==> src/rtl/counter_ctrl_v2.sv <==
// Programmable up/down counter with integrated run-control FSM: one-shot or periodic
// operation, loop limit, pause/resume and abort.
module counter_ctrl_v2 #(
    parameter int unsigned CNT_WIDTH  = 7,
    parameter int unsigned LOOP_WIDTH = 4
) (
    input  logic                  clk,
    input  logic                  rst,
    input  logic                  start_i,
    input  logic                  abort_i,
    input  logic                  pause_i,
    input  logic                  mode_i,
    input  logic                  dir_i,
    input  logic [CNT_WIDTH-1:0]  cnt_val_i,
    input  logic [LOOP_WIDTH-1:0] loop_val_i,
    output logic [CNT_WIDTH-1:0]  cnt_o,
    output logic [LOOP_WIDTH-1:0] loop_cnt_o,
    output logic                  idle_o,
    output logic                  run_o,
    output logic                  pause_o,
    output logic                  done_o,
    output logic                  period_o
);

    localparam logic [CNT_WIDTH-1:0]  CntOne  = CNT_WIDTH'(1);
    localparam logic [LOOP_WIDTH-1:0] LoopOne = LOOP_WIDTH'(1);

    typedef enum logic [1:0] {StIdle, StRun, StPause, StDone} state_e;

    state_e                state_q, state_d;
    logic [CNT_WIDTH-1:0]  cnt_q, cnt_d;
    logic [CNT_WIDTH-1:0]  n_q, n_d;
    logic [LOOP_WIDTH-1:0] loop_q, loop_d;
    logic [LOOP_WIDTH-1:0] lim_q, lim_d;
    logic                  mode_q, mode_d;
    logic                  dir_q, dir_d;

    logic [CNT_WIDTH-1:0]  start_val;
    logic [CNT_WIDTH-1:0]  term_val;
    logic [LOOP_WIDTH-1:0] loop_inc;
    logic                  at_term;
    logic                  last_loop;

    // Up counts 0..N-1, down counts N-1..0; the reload value is the opposite end.
    assign start_val = dir_q ? (n_q - CntOne) : '0;
    assign term_val  = dir_q ? '0 : (n_q - CntOne);
    assign at_term   = (cnt_q == term_val);
    assign loop_inc  = loop_q + LoopOne;
    assign last_loop = !mode_q || ((lim_q != '0) && (loop_inc == lim_q));

    always_comb begin
        state_d = state_q;
        cnt_d   = cnt_q;
        loop_d  = loop_q;
        n_d     = n_q;
        lim_d   = lim_q;
        mode_d  = mode_q;
        dir_d   = dir_q;

        unique case (state_q)
            StIdle: begin
                if (start_i && (cnt_val_i != '0)) begin
                    n_d     = cnt_val_i;
                    lim_d   = loop_val_i;
                    mode_d  = mode_i;
                    dir_d   = dir_i;
                    cnt_d   = dir_i ? (cnt_val_i - CntOne) : '0;
                    loop_d  = '0;
                    state_d = StRun;
                end
            end
            StRun: begin
                if (abort_i) begin
                    cnt_d   = '0;
                    loop_d  = '0;
                    state_d = StIdle;
                end else if (pause_i) begin
                    state_d = StPause;
                end else if (at_term) begin
                    loop_d = loop_inc;
                    if (last_loop) begin
                        state_d = StDone;
                    end else begin
                        cnt_d = start_val;
                    end
                end else begin
                    cnt_d = dir_q ? (cnt_q - CntOne) : (cnt_q + CntOne);
                end
            end
            StPause: begin
                if (abort_i) begin
                    cnt_d   = '0;
                    loop_d  = '0;
                    state_d = StIdle;
                end else if (!pause_i) begin
                    state_d = StRun;
                end
            end
            StDone: begin
                // Final values were visible during DONE; clear them on the way out.
                cnt_d   = '0;
                loop_d  = '0;
                state_d = StIdle;
            end
            default: begin
                cnt_d   = '0;
                loop_d  = '0;
                state_d = StIdle;
            end
        endcase
    end

    always_ff @(posedge clk) begin
        if (rst) begin
            state_q <= StIdle;
            cnt_q   <= '0;
            loop_q  <= '0;
            n_q     <= '0;
            lim_q   <= '0;
            mode_q  <= 1'b0;
            dir_q   <= 1'b0;
        end else begin
            state_q <= state_d;
            cnt_q   <= cnt_d;
            loop_q  <= loop_d;
            n_q     <= n_d;
            lim_q   <= lim_d;
            mode_q  <= mode_d;
            dir_q   <= dir_d;
        end
    end

    assign cnt_o      = cnt_q;
    assign loop_cnt_o = loop_q;
    assign idle_o     = (state_q == StIdle);
    assign run_o      = (state_q == StRun);
    assign pause_o    = (state_q == StPause);
    assign done_o     = (state_q == StDone);
    assign period_o   = (state_q == StRun) && !abort_i && !pause_i && at_term;

endmodule
==> config.mk <==
export PLATFORM = ihp-sg13g2
export DESIGN_NAME = counter_ctrl_v2
export DESIGN_NICKNAME = d
export VERILOG_FILES = /design/src/rtl/counter_ctrl_v2.sv
export SDC_FILE = /design/constraint.sdc
export NUM_CORES = 1
export LEC_CHECK = 0
export BUFFER_PORTS_ARGS = -buffer_cell sg13g2_buf_2
export CELL_PAD_IN_SITES_DETAIL_PLACEMENT = 0
export CELL_PAD_IN_SITES_GLOBAL_PLACEMENT = 2
export CORE_MARGIN = 30
export CORE_UTILIZATION = 25
export DETAILED_ROUTE_END_ITERATION = 12
export PLACE_DENSITY = 0.6
export SLEW_MARGIN = 0
export SYNTH_ARGS = -nofsm -noshare
export SYNTH_HDL_FRONTEND = slang
export SYNTH_SLANG_ARGS = --single-unit
==> constraint.sdc <==
create_clock -name clk -period 1.88 [get_ports clk]
set_input_delay 0.376 -clock clk [delete_from_list [all_inputs] [get_ports clk]]
set_output_delay 0.376 -clock clk [all_outputs]
set_load 0.05 [all_outputs]
==> results of run 1 <==
==> where the power goes <==
part | switching (mW) | internal [mW]
Clock | 0.137 | 0.108
Combinational | 0.213 | 0.156
Sequential | 0.0259 | 0.788
==> kinds of logic after synthesis <==
| family | count (synthesis) |
|---|---|
| AOI/OAI and AO/OA | 80 |
| xor gates and xnor gates | 19 |
| buffers and inverters | 29 |
| DFF | 26 |
| muxes | 10 |
| other | 1 |
| and+or+nand+nor | 125 |
==> timing repair <==
| action | 4_1_cts | 5_1_grt |
|---|---|---|
| setup endpoints to repair | 2 | 10 |
| hold buffers | 0 | 0 |
| setup buffers | 5 | 11 |
| pin swaps | 7 | 13 |
| resized for setup | 9 | 9 |
==> per-layer routing <==
metal	global-route usage	share of wire	up-vias	wire (um)
Metal1	-	-	1228	-
Metal2	0.106	0.56	985	5760
Metal3	0.0621	0.42	27	4320
Metal4	0	0.019	0	199
Metal5	0	0	-	0
==> worst paths after layout <==
check / from / endpoint / slack [ns] / cells past startpoint
setup reg to reg: n_q[1]$_SDFFE_PP0P_ / loop_cnt_o[0]$_SDFFE_PP0P_ / -0.02 / 14
hold reg to reg: mode_q$_SDFFE_PP0P_ / mode_q$_SDFFE_PP0P_ / 0.32 / 2
setup / recovery: n_q[1]$_SDFFE_PP0P_ / period_o / -0.06 / 10
hold / removal: mode_q$_SDFFE_PP0P_ / mode_q$_SDFFE_PP0P_ / 0.32 / 2
==> cell type report <==
cell class,instances,area [sq um]
tie cells,26,189
repair buffers,92,824
inverters,12,65.3
flip-flops and latches,26,1280
fillers,1046,10200
clock inverters,2,10.9
multi-input cells,234,2400
clock buffers,6,79.8
==> state kept, by name, summed over array words and instances (netlist names) <==
signal,cells
lim_q,4
loop_cnt_o,4
n_q,7
mode_q,1
state_q,2
cnt_o,7
dir_q,1
==> synthesized netlist by cell type, drive strengths merged <==
library cell  count  area share
nand2            40       0.074
a21oi            33       0.078
dfrbpq           26        0.33
nor2             24       0.045
o21ai            23       0.053
buf              17       0.043
inv              12       0.017
nor3             12       0.032
a22oi            11       0.031
mux2             10       0.046
xnor2            10       0.037
a21o              9       0.029
xor2              9       0.033
nand2b            8       0.019
nor4              8       0.031
nor2b             7       0.016
and2              6       0.014
nand3             5       0.012
nand4             5       0.014
a221oi            4       0.015
or3               3      0.0098
nand3b            2      0.0065
or4               2      0.0074
and3              1      0.0033
and4              1      0.0037
or2               1      0.0023
tiehi             1      0.0019
==> worst min-delay path: stages (launching register included) <==
cell and delay, ns:
dfrbpq_1 0.20, nand2_1 0.04, a21oi_1 0.06
==> through the flow <==
stage          TNS [ns]  total power, mW
4_1_cts         -0.0631             1.43
5_1_grt          -0.952             1.51
3_3_place_gp          0             1.17
3_5_place_dp   -0.00153             1.17
2_1_floorplan         0             1.05
6_report        -0.0851             1.43
==> flow_metrics.tcl, run 1 <==
set metrics [dict create \
    cp_max_fo 4 \
    pre_cts_slack_ns -0.00153 \
    firstDrtPassIters 4 \
    power_leakage_nw 646 \
    antenna_found_initial 0 \
    dieHeight_um 185 \
    path_buf_inv 3 \
    synth_area_sq_um 3900 \
    placed_area_sq_um 4550 \
    grt-ovfl-total 0 \
    place_congestion 0.483 \
    violations "negative setup slack" \
    clockRootBuffer "buf_4" \
    synth_cells 290 \
    num_vias 2240 \
    die_x_um 185 \
    track_usage 0.0408 \
    drc 0 \
    tritoncts "done" \
    grt_pass1_wl_mm 15.8 \
    h-tree-depth 2 \
    fin_skew_ns 0.00627 \
    avgViaCountPerCell 5.63 \
    syn_area_per_cell_sq_um 13.5 \
    drt_wl_total_mm 10.3 \
    power.density_nw_per_um2 294 \
    dr.first_iter.drc_count 109 \
    cp_cell_sequence "buf_8 > xor2_1 > mux2_1 > o21ai_1 > nand4_1 > buf_2 > nor3_2 > nand2_2 > nor2_2 > buf_8" \
    layout_commonest_cell "buf_1" \
    synth_compound_area_frac 0.206 \
    clk_latency_ns 0.20 \
    placed_cells 374 \
    ys_seq_area_frac 0.326 \
    setup_viol 2 \
    max_freq_ghz 0.515 \
    worstMarginPinSlew_ns 0.308 \
    finalCritPeriodShare 1.03 \
    num_rows 32 \
    cp-end-kind "output pin" \
    design_area_sq_um 4850 \
    required_ns 1.50 \
    hpwlAfterDp_mm 8.52 \
    yosys_warnings 1 \
    drive_gt1_frac 0.163 \
    cpMaxStageDelayCell "dfrbpq_2" \
    fin_util 0.323 \
    wl_per_cell_um 25.8 \
    area_growth_pct 24.4 \
    holdWs_ns 0.322 \
    drv_cap 0 \
    cts-buffers-inserted 5 \
    crit_type "reg2out" \
    fin_ws_ns -0.0630 \
    cpMostUsedCell "buf_8" \
    post-route-min-period_ns 1.94 \
    fin_nets 415 \
    portBuffers 33 \
    synth.distinct_cells 33 \
    ios 34 \
    clk_pin_slew_ns 0.05 \
    ant_nets 0 \
    synthMuxAreaShare 0.0465 \
    taps 0 \
    initial_core_util 0.260 \
    crit_family "simple AND/OR/NAND/NOR gates" \
    rsz0062_at_grt "yes" \
    ys_seq_elements 26 \
    diodes 0 \
    synthSimpleGateAreaFrac 0.289 \
    clockBufferDepth 2 \
    synth-xor-area-share 0.0707 \
    grt_max_degree 9 \
    final_cells 398 \
    status "finished, violations left" \
    hp-class "reg2reg" \
    vdd_drop_max_mv 4.25 \
    hold_viol 0 \
    synth_comb_area_leader "simple AND/OR/NAND/NOR gates" \
    crit_path_max_incr_delay_ns 0.22 \
    clock_sinks 26 \
    crit_arrival_ns 1.57 \
    drv_fanout 0 \
    coreArea_sq_um 15000 \
    slew_headroom 0.877 \
    die_area_sq_um 34200 \
    final_cell_mix "47 x buf_1, 41 x buf_2, 39 x nand2_1" \
    grt_pass1_vias 2335 \
    maxSlewViolCount 0 \
    setup.worst_path.start_class "flop" \
]
Note: power is estimated with default switching activity, not from simulation.
==> run 2, diff against run 1 <==
--- a/config.mk
+++ b/config.mk
@@ -8,7 +8,6 @@
 export BUFFER_PORTS_ARGS = -buffer_cell sg13g2_buf_2
 export CELL_PAD_IN_SITES_DETAIL_PLACEMENT = 0
 export CELL_PAD_IN_SITES_GLOBAL_PLACEMENT = 2
-export CORE_MARGIN = 30
 export CORE_UTILIZATION = 25
 export DETAILED_ROUTE_END_ITERATION = 12
 export PLACE_DENSITY = 0.6
==> constraint.sdc (replaced) <==
create_clock -name clk -period 1.88 [get_ports clk]
set_input_delay 0.282 -clock clk [delete_from_list [all_inputs] [get_ports clk]]
set_output_delay 0.282 -clock clk [all_outputs]
set_load 0.05 [all_outputs]
==> flow_metrics.tcl, run 2 (synthesized netlist as in run 1, its figures left out) <==
set metrics [dict create \
    maxSlewViolCount 0 \
    vdd_drop_max_mv 4.29 \
    top_layer_used "Metal4" \
    drt-metal2-wl_mm 5.42 \
    worstMarginPinSlew_ns 0.336 \
    design_area_sq_um 4730 \
    hp-class "in2reg" \
    drive_gt1_frac 0.158 \
    ant_nets 0 \
    placed_area_sq_um 4460 \
    clockBufferDepth 2 \
    power_leakage_nw 648 \
    avgViaCountPerCell 5.51 \
    clk_latency_ns 0.20 \
    crit_type "reg2out" \
    coreArea_sq_um 15000 \
    fin_skew_ns 0.00600 \
    required_ns 1.60 \
    max_freq_ghz 0.552 \
    grt_pass1_vias 2309 \
    initial_core_util 0.260 \
    power_mw 1.39 \
    grt-ovfl-total 0 \
    track_usage 0.0518 \
    layout_commonest_cell "buf_2" \
    pre_cts_slack_ns 0.0652 \
    clock_sinks 26 \
    setup.worst_path.start_class "flop" \
    grt_max_degree 9 \
    wl_per_cell_um 24.8 \
    fin_nets 405 \
    status "finished, final reports clean" \
    place_congestion 0.482 \
    drv_cap 0 \
    finalCritPeriodShare 0.964 \
    num_rows 32 \
    wl_metal3_mm 4.13 \
    crit_arrival_ns 1.53 \
    slew_headroom 0.866 \
    cp_max_fo 8 \
    num_vias 2133 \
    taps 0 \
    die_area_sq_um 25600 \
    post-route-min-period_ns 1.81 \
    die_x_um 160 \
    hold_viol 0 \
    setup_viol 0 \
    drv_fanout 0 \
    cpMaxStageDelayCell "dfrbpq_2" \
    crit_path_max_incr_delay_ns 0.22 \
    ios 34 \
    drt_wl_total_mm 9.61 \
    firstDrtPassIters 4 \
    cp-end-kind "output pin" \
    area_growth_pct 21.1 \
    tritoncts "done" \
    route.metal4.wl_um 60 \
    fin_ws_ns 0.0673 \
    cpMostUsedCell "buf_2" \
    clockRootBuffer "buf_4" \
    dieHeight_um 160 \
    diodes 0 \
    power.density_nw_per_um2 295 \
    hpwlAfterDp_mm 8.03 \
    drc 0 \
    grt_pass1_wl_mm 15.1 \
    rsz0062_at_grt "yes" \
    final_cell_mix "40 x buf_2, 39 x nand2_1, 39 x buf_1" \
    path_buf_inv 3 \
    clk_pin_slew_ns 0.05 \
    crit_family "simple AND/OR/NAND/NOR gates" \
    h-tree-depth 2 \
    cp_cell_sequence "nor4_2 > buf_2 > nand4_1 > a21oi_1 > a221oi_1 > buf_2 > nor3_2 > nand2_2 > nor2_2 > buf_8" \
    dr.first_iter.drc_count 108 \
    antenna_found_initial 0 \
    cts-hold-fix-buffers 0 \
    cts-buffers-inserted 5 \
    portBuffers 33 \
]
[run 2: changes by cell type in the layout (fill, tap and decap cells not counted), sizes merged]
cell  before  now
buf       98   87
[run 2: cell type report]
type	instances	area (sq um)
multi-input cells	234	2400
clock buffers	5	72.6
fillers	1081	10300
repair buffers	82	708
tie cells	26	189
inverters	12	65.3
flip-flops and latches	26	1280
clock inverters	2	10.9
[run 2: worst register-to-register path, stage delays in order, from the launching register on]
cell and delay [ns]:
dfrbpq_2 0.22, nor4_2 0.18, buf_2 0.12, nand4_1 0.08, a21oi_1 0.11, a221oi_1 0.07, buf_2 0.12, buf_1 0.10
nor4_2 0.24, buf_1 0.13, a221oi_1 0.08, nand2b_1 0.11, a21oi_1 0.08
[run 2: power by group]
part           internal, mW  switching, mW  total [mW]
clock network         0.102          0.127       0.230
logic                 0.142          0.204       0.347
registers             0.788         0.0292       0.817
[run 2: path summary, 6_finish.rpt]
path | endpoint | startpoint | cells past startpoint | slack (ns)
setup / recovery | period_o | n_q[1]$_SDFFE_PP0P_ | 10 | 0.07
setup reg to reg | cnt_o[1]$_SDFFE_PP0P_ | n_q[1]$_SDFFE_PP0P_ | 12 | 0.12
hold / removal | lim_q[1]$_SDFFE_PP0P_ | loop_val_i[1] | 3 | 0.25
hold reg to reg | mode_q$_SDFFE_PP0P_ | mode_q$_SDFFE_PP0P_ | 2 | 0.32
[run 2: through the flow]
stage | utilization | hold slack, ns | instances | TNS, ns
2_1_floorplan | - | 0.279 | 315 | 0
3_3_place_gp | 0.297 | 0.309 | 364 | 0
3_5_place_dp | 0.297 | 0.313 | 364 | 0
4_1_cts | 0.305 | 0.236 | 374 | 0
5_1_grt | 0.314 | 0.243 | 387 | -0.123
6_report | 0.314 | 0.250 | 387 | 0
[run 2: timing repair]
item | in CTS | in global routing
gates resized for setup | 7 | 11
pin swaps | 3 | 10
setup buffers | 3 | 13
setup endpoints to repair | 1 | 10
[run 2: per-layer routing]
layer,up-vias,GRT usage
Metal2,915,0.132
Metal5,-,0
Metal3,12,0.0807
Metal4,0,0
Metal1,1206,-
==> run 3, diff against run 2 <==
--- a/config.mk
+++ b/config.mk
@@ -5,12 +5,13 @@
 export SDC_FILE = /design/constraint.sdc
 export NUM_CORES = 1
 export LEC_CHECK = 0
+export ABC_AREA = 1
 export BUFFER_PORTS_ARGS = -buffer_cell sg13g2_buf_2
 export CELL_PAD_IN_SITES_DETAIL_PLACEMENT = 0
 export CELL_PAD_IN_SITES_GLOBAL_PLACEMENT = 2
 export CORE_UTILIZATION = 25
 export DETAILED_ROUTE_END_ITERATION = 12
-export PLACE_DENSITY = 0.6
+export PLACE_DENSITY = 0.62
 export SLEW_MARGIN = 0
 export SYNTH_ARGS = -nofsm -noshare
 export SYNTH_HDL_FRONTEND = slang
==> flow_metrics.tcl, run 3 <==
set metrics [dict create \
    status "finished, final reports clean" \
    synth_cells 316 \
    synth.distinct_cells 25 \
    antenna_found_initial 0 \
    drc 0 \
    rsz0062_at_grt "yes" \
    max_freq_ghz 0.572 \
    power_frac_comb 0.360 \
    crit_arrival_ns 1.47 \
    fin_ws_ns 0.131 \
    cpMaxStageDelayCell "dfrbpq_2" \
    slew_headroom 0.888 \
    post-route-min-period_ns 1.75 \
    route.metal4.wl_um 41 \
    drv_cap 0 \
    clockRootBuffer "buf_4" \
    taps 0 \
    design_area_sq_um 4490 \
    coreArea_sq_um 14700 \
    setup.worst_path.start_class "flop" \
    synth-main-ff-cell "dfrbpq_1" \
    reg2reg_depth 14 \
    cts-buffers-inserted 5 \
    intPower_mw 1.18 \
    switching_share 0.339 \
    wl_per_cell_um 21.2 \
    hp-class "in2reg" \
    rrSetupSlack_ns 0.22 \
    hold_depth 3 \
    place_congestion 0.495 \
    fin_skew_ns 0.00822 \
    ys_seq_elements 26 \
    r2r-end "cnt_o[5]$_SDFFE_PP0P_" \
    setup_viol 0 \
    synth_area_leaders "dfrbpq_1 34%, nand2_1 12%, nand3_1 7.2%, nor2_1 7.1%, a21oi_1 6.5%" \
    avgViaCountPerCell 5.22 \
    syn_area_per_cell_sq_um 11.9 \
    grt_max_degree 9 \
    drt_wl_total_mm 8.61 \
    num_rows 32 \
    power_mw 1.79 \
    power_leakage_nw 647 \
    min_from "mode_i" \
    dieHeight_um 158 \
    grt_pass1_vias 2281 \
    die_area_sq_um 24800 \
    track_usage 0.0496 \
    pwr-share-seq 0.505 \
    ys_top_cells_by_count "62 x nand2_1, 37 x nor2_1, 36 x inv_1, 30 x nand3_1, 27 x a21oi_1" \
    timing.rr.start "n_q[1]$_SDFFE_PP0P_" \
    h-tree-depth 2 \
    drt-metal2-wl_mm 4.28 \
    layout_commonest_cell "nand2_1" \
    required_ns 1.60 \
    crit_path_max_incr_delay_ns 0.21 \
    finalCritPeriodShare 0.930 \
    synth_area_sq_um 3760 \
    cp_max_fo 3 \
    yosys_warnings 1 \
    ant_nets 0 \
    synth_top_cell_area_share 0.339 \
    cp_cell_sequence "buf_8 > xnor2_1 > buf_1 > o21ai_1 > nand3_1 > nor2_1 > nand2_1 > nor2_2 > nand2_2 > nor2b_2 > buf_8" \
    yosys.cell_count.top_type "nand2_1" \
    ys_seq_area_frac 0.339 \
    die_x_um 158 \
    maxSlewViolCount 0 \
    worstMarginPinSlew_ns 0.281 \
    fin_nets 424 \
    cpMostUsedCell "buf_8" \
    crit_type "reg2out" \
    portBuffers 33 \
    clk_pin_slew_ns 0.05 \
    holdWs_ns 0.241 \
    clk_latency_ns 0.21 \
    pre_cts_slack_ns 0.119 \
    firstDrtPassIters 4 \
    tns_ns 0 \
    power.net_switching_mw 0.606 \
    final_cell_mix "62 x nand2_1, 37 x inv_1, 37 x nor2_1" \
    power.density_nw_per_um2 399 \
    wl_metal3_mm 4.28 \
    hpwlAfterDp_mm 7.05 \
    grt_pass1_wl_mm 13.9 \
    hold_viol 0 \
    grt-ovfl-total 0 \
    vdd_drop_max_mv 4.01 \
    initial_core_util 0.255 \
    drive_gt1_frac 0.143 \
    ios 34 \
    tritoncts "done" \
    cp-end-kind "output pin" \
    num_vias 2119 \
    clockBufferDepth 2 \
    pwr-share-clk 0.135 \
    diodes 0 \
    placed_area_sq_um 4240 \
    yosysTopAreaCell "dfrbpq_1" \
    drv_fanout 0 \
    clock_sinks 26 \
    dr.first_iter.drc_count 67 \
    area_growth_pct 19.4 \
    min_to "mode_q$_SDFFE_PP0P_" \
]
==> run 3: cell types whose count changed in the layout (fill, tap and decap cells not counted), moves of 6 or more <==
| cell | delta |
|---|---|
| inv_1 | +23 |
| nand2_1 | +23 |
| mux2_1 | -10 |
| nor2_1 | +15 |
| a22oi_1 | -11 |
| nand3_1 | +25 |
| buf_2 | -6 |
| buf_1 | -7 |
| a21o_1 | -7 |
==> run 3: timing repair <==
item,in CTS,in global routing
pin swaps,4,9
setup buffers,9,9
hold buffers,0,0
setup endpoints to repair,1,6
resized for setup,2,8
==> run 3: final cells by class <==
type / instances / area [sq um]
fillers: 1056 / 10300
multi-input cells: 241 / 2140
flip-flops and latches: 26 / 1280
repair buffers: 68 / 588
inverters: 38 / 212
tie cells: 26 / 189
clock buffers: 5 / 72.6
clock inverters: 2 / 10.9
==> run 3: critical path: cells and delay by family, from the launching register on <==
kind,cells,cell delay (ns)
AO/OA/AOI/OAI,1,0.08
XOR/XNOR,1,0.13
buffers and inverters,3,0.28
flip-flops,1,0.21
AND/OR/NAND/NOR,6,0.57
==> run 3: kinds of logic after synthesis <==
logic type                Yosys count  share of synthesized area
AOI/OAI and AO/OA                  56                      0.140
xor gates and xnor gates           13                     0.0502
buffers and inverters              48                     0.0917
DFF                                26                      0.339
other                               1                    0.00193
and+or+nand+nor                   172                      0.377
==> run 3: per-stage QoR <==
step,utilization,instances
finish,0.304,406
global route,0.304,406
CTS,0.298,398
detailed placement,0.287,382
global placement,0.287,382
floorplan,-,341
==> run 3: worst max-delay path by stage <==
stage	start	to	slack, ns	cells after the start
global route	n_q[1]$_SDFFE_PP0P_	period_o	-0.03	11
CTS	n_q[1]$_SDFFE_PP0P_	period_o	0.0009	11
global placement	n_q[0]$_SDFFE_PP0P_	cnt_o[1]$_SDFFE_PP0P_	0.12	12
finish	n_q[1]$_SDFFE_PP0P_	period_o	0.13	11
floorplan	n_q[0]$_SDFFE_PP0P_	period_o	0.26	10
detailed placement	n_q[0]$_SDFFE_PP0P_	cnt_o[1]$_SDFFE_PP0P_	0.12	12
==> run 3: power groups by stage <==
stage | registers [mW] | clock network, mW | logic [mW]
global placement | 0.915 | 0 | 0.624
floorplan | 0.957 | 0 | 0.416
detailed placement | 0.915 | 0 | 0.614
global route | 0.912 | 0.278 | 0.739
CTS | 0.904 | 0.254 | 0.635
finish | 0.903 | 0.242 | 0.645
==> run 3: routing by layer <==
layer | part of all wire | GRT usage
Metal2 | 0.50 | 0.109
Metal4 | 0.0048 | 0
Metal3 | 0.50 | 0.0906
Metal5 | 0 | 0
